===== config.mk =====
export PLATFORM = asap7
export DESIGN_NAME = bus_sync_ctrl_flat
export DESIGN_NICKNAME = d
export VERILOG_FILES = /design/src/rtl/bus_sync_ctrl_if.sv /design/src/rtl/bus_sync_ctrl.sv /design/src/flat_wrapper.sv
export SDC_FILE = /design/constraint.sdc
export NUM_CORES = 1
export LEC_CHECK = 0
export ABC_AREA = 1
export BUFFER_PORTS_ARGS = -buffer_cell BUFx2_ASAP7_75t_R
export CORE_AREA = 1 1 5.6 5.8
export CORNER = TC
export DETAILED_ROUTE_END_ITERATION = 7
export DIE_AREA = 0 0 6.6 6.8
export GPL_ROUTABILITY_DRIVEN = 0
export PLACE_DENSITY = 0.74
export SLEW_MARGIN = 30
export SYNTH_ARGS = -nofsm -noshare
export SYNTH_HDL_FRONTEND = slang
export SYNTH_SLANG_ARGS = --single-unit

===== constraint.sdc =====
# times in ps, capacitances in fF
create_clock -name CLK -period 190 [get_ports CLK]
set_input_delay 38 -clock CLK [delete_from_list [all_inputs] [get_ports CLK]]
set_output_delay 38 -clock CLK [all_outputs]
set_load 1 [all_outputs]

===== src/rtl/bus_sync_ctrl_if.sv =====
// ---------------------------------------------------------------------------
// bus_sync_ctrl_if
// Groups the source-side bus, the consumer handshake and the status outputs
// of bus_sync_ctrl into one bundle.
//   master : environment side (drives source bus, enable, ready, clear)
//   slave  : bus_sync_ctrl side (drives captured word, valid, status)
// Signals:
//   UNSYNC_BUS [BUS_WIDTH] source-domain data, stable while BUS_EN is high
//   BUS_EN                 asynchronous level enable, rising edge = new word
//   DST_RDY                consumer ready
//   OVR_CLR                clears the sticky overrun flag
//   SYNC_BUS   [BUS_WIDTH] captured word
//   SYNC_VLD               captured word is valid
//   OVERRUN                sticky flag: a word was dropped
//   BUSY                   controller is waiting for the consumer
// ---------------------------------------------------------------------------
interface bus_sync_ctrl_if #(
    parameter int BUS_WIDTH = 8
);
    logic [BUS_WIDTH-1:0] UNSYNC_BUS;
    logic                 BUS_EN;
    logic                 DST_RDY;
    logic                 OVR_CLR;
    logic [BUS_WIDTH-1:0] SYNC_BUS;
    logic                 SYNC_VLD;
    logic                 OVERRUN;
    logic                 BUSY;

    modport master (
        output UNSYNC_BUS,
        output BUS_EN,
        output DST_RDY,
        output OVR_CLR,
        input  SYNC_BUS,
        input  SYNC_VLD,
        input  OVERRUN,
        input  BUSY
    );

    modport slave (
        input  UNSYNC_BUS,
        input  BUS_EN,
        input  DST_RDY,
        input  OVR_CLR,
        output SYNC_BUS,
        output SYNC_VLD,
        output OVERRUN,
        output BUSY
    );
endinterface


===== src/rtl/bus_sync_ctrl.sv =====
// ---------------------------------------------------------------------------
// bus_sync_ctrl
// Multi-bit bus synchronizer controller for one crossing into the CLK domain.
// BUS_EN is passed through a NUM_STAGES flop chain; its synchronized rising
// edge captures UNSYNC_BUS into a holding register, which is then offered to
// a consumer with a valid/ready handshake. A word arriving while the previous
// one is still unaccepted is dropped and flagged by the sticky OVERRUN bit.
// Ports:
//   CLK  destination-domain clock
//   RST  synchronous active-high reset
//   bus  bus_sync_ctrl_if.slave (UNSYNC_BUS, BUS_EN, DST_RDY, OVR_CLR in;
//        SYNC_BUS, SYNC_VLD, OVERRUN, BUSY out)
// All outputs come straight from flops; no input reaches an output
// combinationally.
// ---------------------------------------------------------------------------
module bus_sync_ctrl #(
    parameter int BUS_WIDTH  = 8,
    parameter int NUM_STAGES = 2
) (
    input  logic                 CLK,
    input  logic                 RST,
    bus_sync_ctrl_if.slave       bus
);

    generate
        if ((NUM_STAGES < 2) || (NUM_STAGES > 4)) begin : g_bad_stages
            $error("bus_sync_ctrl: NUM_STAGES must be in 2..4");
        end
    endgenerate

    typedef enum logic [0:0] {
        ST_IDLE = 1'b0,
        ST_WAIT = 1'b1
    } state_t;

    logic [NUM_STAGES-1:0] sync_r;
    logic                  en_prev_r;
    logic                  sync_en_s;
    logic                  en_pulse_s;

    state_t                state_r;
    state_t                state_nxt_s;
    logic [BUS_WIDTH-1:0]  sync_bus_r;
    logic [BUS_WIDTH-1:0]  sync_bus_nxt_s;
    logic                  sync_vld_r;
    logic                  sync_vld_nxt_s;
    logic                  overrun_r;
    logic                  overrun_nxt_s;
    logic                  ovr_set_s;

    assign sync_en_s  = sync_r[NUM_STAGES-1];
    // One-cycle pulse on the synchronized rising edge of BUS_EN.
    assign en_pulse_s = sync_en_s & ~en_prev_r;

    // Synchronizer chain on BUS_EN plus the edge-detect delay flop.
    always_ff @(posedge CLK) begin
        if (RST) begin
            sync_r    <= {NUM_STAGES{1'b0}};
            en_prev_r <= 1'b0;
        end else begin
            sync_r    <= {sync_r[NUM_STAGES-2:0], bus.BUS_EN};
            en_prev_r <= sync_en_s;
        end
    end

    // Next-state, holding-register and overrun decisions.
    always_comb begin
        state_nxt_s    = state_r;
        sync_bus_nxt_s = sync_bus_r;
        sync_vld_nxt_s = sync_vld_r;
        ovr_set_s      = 1'b0;

        case (state_r)
            ST_IDLE: begin
                if (en_pulse_s) begin
                    sync_bus_nxt_s = bus.UNSYNC_BUS;
                    sync_vld_nxt_s = 1'b1;
                    state_nxt_s    = ST_WAIT;
                end else begin
                    sync_vld_nxt_s = 1'b0;
                end
            end
            ST_WAIT: begin
                if (bus.DST_RDY) begin
                    if (en_pulse_s) begin
                        // Current word leaves and the new one is loaded at
                        // the same edge, so valid never drops.
                        sync_bus_nxt_s = bus.UNSYNC_BUS;
                        sync_vld_nxt_s = 1'b1;
                    end else begin
                        sync_vld_nxt_s = 1'b0;
                        state_nxt_s    = ST_IDLE;
                    end
                end else begin
                    if (en_pulse_s) begin
                        // Holding register is occupied: drop the new word.
                        ovr_set_s = 1'b1;
                    end else begin
                        ovr_set_s = 1'b0;
                    end
                end
            end
            default: begin
                state_nxt_s    = ST_IDLE;
                sync_vld_nxt_s = 1'b0;
            end
        endcase

        // Setting the flag wins over a simultaneous clear.
        if (ovr_set_s) begin
            overrun_nxt_s = 1'b1;
        end else if (bus.OVR_CLR) begin
            overrun_nxt_s = 1'b0;
        end else begin
            overrun_nxt_s = overrun_r;
        end
    end

    // FSM state and registered outputs; reset discards any pending word.
    always_ff @(posedge CLK) begin
        if (RST) begin
            state_r    <= ST_IDLE;
            sync_bus_r <= {BUS_WIDTH{1'b0}};
            sync_vld_r <= 1'b0;
            overrun_r  <= 1'b0;
        end else begin
            state_r    <= state_nxt_s;
            sync_bus_r <= sync_bus_nxt_s;
            sync_vld_r <= sync_vld_nxt_s;
            overrun_r  <= overrun_nxt_s;
        end
    end

    assign bus.SYNC_BUS = sync_bus_r;
    assign bus.SYNC_VLD = sync_vld_r;
    assign bus.OVERRUN  = overrun_r;
    assign bus.BUSY     = (state_r == ST_WAIT);

endmodule


===== src/flat_wrapper.sv =====
// flat-port wrapper written by rule: the top's interface ports become plain ports
module bus_sync_ctrl_flat 
#(
    parameter int BUS_WIDTH  = 8,
    parameter int NUM_STAGES = 2
)
  (CLK, RST, bus_UNSYNC_BUS, bus_BUS_EN, bus_DST_RDY, bus_OVR_CLR, bus_SYNC_BUS, bus_SYNC_VLD, bus_OVERRUN, bus_BUSY);
  bus_sync_ctrl_if #(.BUS_WIDTH(BUS_WIDTH)) bus_i ();
  input  logic CLK;
  input  logic RST;
  input wire logic [$bits(bus_i.UNSYNC_BUS)-1:0] bus_UNSYNC_BUS;
  input wire logic [$bits(bus_i.BUS_EN)-1:0] bus_BUS_EN;
  input wire logic [$bits(bus_i.DST_RDY)-1:0] bus_DST_RDY;
  input wire logic [$bits(bus_i.OVR_CLR)-1:0] bus_OVR_CLR;
  output wire logic [$bits(bus_i.SYNC_BUS)-1:0] bus_SYNC_BUS;
  output wire logic [$bits(bus_i.SYNC_VLD)-1:0] bus_SYNC_VLD;
  output wire logic [$bits(bus_i.OVERRUN)-1:0] bus_OVERRUN;
  output wire logic [$bits(bus_i.BUSY)-1:0] bus_BUSY;
  assign bus_i.UNSYNC_BUS = bus_UNSYNC_BUS;
  assign bus_i.BUS_EN = bus_BUS_EN;
  assign bus_i.DST_RDY = bus_DST_RDY;
  assign bus_i.OVR_CLR = bus_OVR_CLR;
  assign bus_SYNC_BUS = bus_i.SYNC_BUS;
  assign bus_SYNC_VLD = bus_i.SYNC_VLD;
  assign bus_OVERRUN = bus_i.OVERRUN;
  assign bus_BUSY = bus_i.BUSY;
  bus_sync_ctrl #(.BUS_WIDTH(BUS_WIDTH), .NUM_STAGES(NUM_STAGES)) u_core (.CLK(CLK), .RST(RST), .bus(bus_i));
endmodule

* Word-level counts from Yosys, hierarchy flattened
Index checks and enable logic that the tools add are counted.
Operators by class: mux-type cells 12, bitwise gates (word level) 3, reduce and logical (&&, ||, !) cells 1, eq/ne operators 1
Operators by type and width (number):
- $mux W8 | 2
- $pmux W8 S2 | 1
- $mux W1 | 7
- $pmux W1 S2 | 2
- $ne A2 B2 Y1 const B | 1
- $not A1 Y1 | 2
- $reduce_bool A2 Y1 | 1
- $and A1 B1 Y1 | 1
Storage, ports and cells: input bits 13, register bits after elaboration 14, logic and storage cells 23, output and inout port bits 11

* Longest topological paths before layout
depth after elaboration 6, gate-level depth with buffers 4, mapped depth without buffers 4

* Worst setup path after synthesis
OpenSTA, ideal clock, no wires.
kind register to register, from register u_core.en_prev_r, to register u_core.sync_vld_r, in the netlist u_core.bus.SYNC_VLD, path buffers 0, library setup time 21.4 ps, stages on the path, launching flop included 5, path slack 26.6 ps, clock period less this slack 163.4 ps, data required time 168.6 ps, arrival 142.0 ps, path through DFFHQNx1 -> INVx3 -> NOR2x2 -> NOR2x2 -> AOI211x1
On the way: longest elaborated chain between the ends 5
Ends and longest elaborated chain:
- start, declared | RTL line bus_sync_ctrl.sv:37 | logic en_prev_r;
- start signal, assigned | RTL line bus_sync_ctrl.sv:62 | en_prev_r <= sync_en_s;
- $not A1 Y1 (*) | RTL line bus_sync_ctrl.sv:53 | assign en_pulse_s = sync_en_s & ~en_prev_r;
- $and A1 B1 Y1 (*) | RTL line bus_sync_ctrl.sv:53
- $mux W1 (*) | RTL line bus_sync_ctrl.sv:75, bus_sync_ctrl.sv:85
- $mux W1 | RTL line bus_sync_ctrl.sv:84 | if (bus.DST_RDY) begin
- $pmux W1 S2 (*) | RTL line bus_sync_ctrl.sv:73 | case (state_r)
- end signal, assigned | RTL line bus_sync_ctrl.sv:129 | sync_vld_r <= sync_vld_nxt_s;
- end, declared | RTL line bus_sync_ctrl.sv:45 | logic sync_vld_r;
Mark *: on every way between the ends. The rest lies on a longest branch, timed or not. The select of a mux whose other input is x is not followed. A chain may end at the register's enable or synchronous reset.

* Worst setup path in the final report
from register u_core.sync_bus_r[7], in the netlist u_core.bus.SYNC_BUS[7], to output bus_SYNC_BUS[7]
RTL lines:
- start, declared | RTL line bus_sync_ctrl.sv:43 | logic [BUS_WIDTH-1:0] sync_bus_r;
- start signal, assigned | RTL line bus_sync_ctrl.sv:123 | sync_bus_r <= {BUS_WIDTH{1'b0}};
- start signal, assigned | RTL line bus_sync_ctrl.sv:128 | sync_bus_r <= sync_bus_nxt_s;
- end, declared | RTL line flat_wrapper.sv:15 | output wire logic [$bits(bus_i.SYNC_BUS)-1:0] bus_SYNC_BUS;
No word-level cell between the ends.

==> flow_summary.ini <==
[worst_hold_path]
hold_end = u_core.sync_r[0]
hold_path.class = primary input to flip-flop
holdPathStages = 2
hp-start = bus_BUS_EN

[sta]
relSlewSlack_pct = 76.30
fmax_ghz = 5.766
fin_ws_ps = 16.56
finalMaxSlewViolations = 0
rsz0062_at_grt = false
setup_viol = 0
period_minus_slack_ps = 173.4
fin_worst_skew_ps = 2.069
fin_hold_ws_ps = 12.30
worstMarginPinSlew_ps = 75.83
finalSetupTns_ps = 0
hold_viol_final = 0
final.period_utilization_pct = 91.29

[critical_path]
slowest_stage = DFFHQNx1
crit_type = flip-flop to output port
slowest_delay_ps = 52
cp_max_fo = 2
r2r_start = u_core.sync_r[1]
crit_buf_inv = 2
path_delay_family = flip-flops
cp-start-kind = flip-flop
end_kind = output port
worstPathArrival_ps = 135
required_ps = 152
r2r_end = u_core.bus.OVERRUN
path_cells = INVx1, BUFx2
cp.depth = 2
r2r_slack_ps = 21
r2r_cells = 4

[placed_design]
preCtsSetupSlack_ps = 19.12
dp_cells = 124
io_buffers = 23
dp_hpwl_um = 114.8
placed_area_um2 = 12.10

[route]
dr_wl_m3_um = 63
antenna_left = 0
wl_m2_um = 52
vias = 624
first_iter_violations = 8
wl_per_cell_um = 1.117
routed_wirelength_um = 143
vias_per_cell = 4.875
drt-pass1-iter-count = 2
wl_m4_um = 14
drc = 0

[pwr]
power.clock.fraction_pct = 32.7
leakagePower_nw = 10.34
switching_share_pct = 25.73
vdd_drop_max_mv = 4.894
intPower_uw = 125.0
power_frac_comb_pct = 12.9
power_switching_uw = 43.33
seqPwrFrac_pct = 54.5
power_uw = 168.4
powerDensity_nw_per_um2 = 13540

[cts]
post-cts-setup-buffers = 0
cts.sinks = 14
cts_max_level = 1
cts_tree = built
clk_pin_slew_ps = 27
cts_root_buf = BUFx2
clock_latency_ps = 42
cts_buffer_depth = 2
post_cts_resized = 0
cts_buffers = 3
postCtsHoldBufs = 0

[logic_synthesis]
syn_nets = 81
synth-seq-area-share_pct = 42.68
synthesis.area_um2 = 9.564
synth_compound_gate_area_share_pct = 22.41
synth_comb_area_leader = simple AND/OR/NAND/NOR gates
yosys.area_share.simple_pct = 24.39
synth_cell_types = 16
ys_ff_latch = 14
synthXorXnorAreaFrac_pct = 0
avgSynthCellArea_um2 = 0.1406
yosys.area_share.adder_pct = 0
syn_inst = 68
yosysWarnings = 1

[run]
cap_violations = 0

[finish]
area_delta_synth_final_pct = 30.04
post-route-util_pct = 59.73
drive_gt1_share_pct = 38.30
layout.nets = 108
antennaDiodeCount = 0
final_cell_count_no_fill = 128
fin_area_um2 = 12.44

[global_routing]
grt_pass1_vias = 652
grt_max_degree = 14
overflow = 0
grt_pass1_wl_um = 249
track_usage_pct = 4.546

[outcome]
status = finished clean

[die]
design.core.area_um2 = 20.82
io_pins = 24
die_w_um = 6.600
rows = 17
die_h_um = 6.800
die_area_um2 = 44.88
start_util_pct = 45.94
-- final cells by class --
cell class | count | area, µm²
multi-input cells | 36 | 4.476
flip-flops and latches | 14 | 4.082
repair buffers | 25 | 1.852
clock buffers | 4 | 0.3353
well taps | 34 | 0.9914
inverters | 15 | 0.6998
fillers | 122 | 8.384
-- power groups by stage --
| stage | clock (mW) | sequential [mW] | combinational, mW |
|---|---|---|---|
| floorplan | 0 | 0.0953 | 0.0142 |
| global placement | 0 | 0.0954 | 0.0218 |
| detailed placement | 0 | 0.0954 | 0.0219 |
| CTS | 0.0556 | 0.0917 | 0.0220 |
| global route | 0.0579 | 0.0918 | 0.0229 |
| finish | 0.0550 | 0.0917 | 0.0217 |
-- registers in the layout (all words and copies together), names as in the netlist --
signal,cells
u_core.bus.SYNC_BUS,8
u_core.sync_r,2
u_core.bus.BUSY,1
u_core.bus.OVERRUN,1
u_core.bus.SYNC_VLD,1
u_core.en_prev_r,1
-- layout by cell type, fill, tap and decap left out, types with 2 or more instances in the layout --
cell type | Yosys | layout
INVx1 | 13 | 13
NAND3x1 | 8 | 8
BUFx3 | 1 | 2
OAI21x1 | 8 | 8
NOR2x2 | 2 | 2
AOI21x1 | 8 | 8
BUFx2 | 1 | 26
DFFHQNx1 | 14 | 14
NOR2x1 | 6 | 6
-- routing by layer --
| layer | part of all wire [%] | GRT usage (%) | vias up |
|---|---|---|---|
| M2 | 36 | 8.405 | 311 |
| M7 | 0 | 0 | - |
| M5 | 8.4 | 3.216 | 0 |
| M1 | - | - | 264 |
| M6 | 0 | 0 | 0 |
| M4 | 9.8 | 2.669 | 17 |
| M3 | 44 | 8.315 | 32 |
-- worst max-delay path by stage --
stage	to	start
final	bus_SYNC_BUS[7]	u_core.bus.SYNC_BUS[7]
after global routing	bus_SYNC_BUS[7]	u_core.bus.SYNC_BUS[7]
after CTS	bus_BUSY	u_core.bus.BUSY
after detailed placement	u_core.bus.OVERRUN	u_core.sync_r[1]
after global placement	u_core.bus.OVERRUN	u_core.sync_r[1]
after floorplan	u_core.bus.SYNC_VLD	u_core.en_prev_r
-- cell usage after synthesis --
| library cell | instances | area share (%) |
|---|---|---|
| OAI21x1 | 8 | 9.8 |
| BUFx6f | 1 | 1.5 |
| NOR2x2 | 2 | 3.0 |
| INVx3 | 1 | 0.76 |
| NOR2x1 | 6 | 5.5 |
| NAND3x1 | 8 | 13 |
| INVx1 | 13 | 5.9 |
| AOI211x1 | 1 | 1.8 |
| OA21x2 | 1 | 1.1 |
| AND2x2 | 1 | 0.91 |
| BUFx2 | 1 | 0.76 |
| DFFHQNx1 | 14 | 43 |
| AOI21x1 | 8 | 9.8 |
| INVx2 | 1 | 0.61 |
| BUFx3 | 1 | 0.91 |
| NAND2x2 | 1 | 1.5 |
-- logic make-up after synthesis --
kind of cell    Yosys count
buf+inv                  18
flops                    14
simple gates             18
compound gates           18
Note: power is estimated with default switching activity, not from simulation.
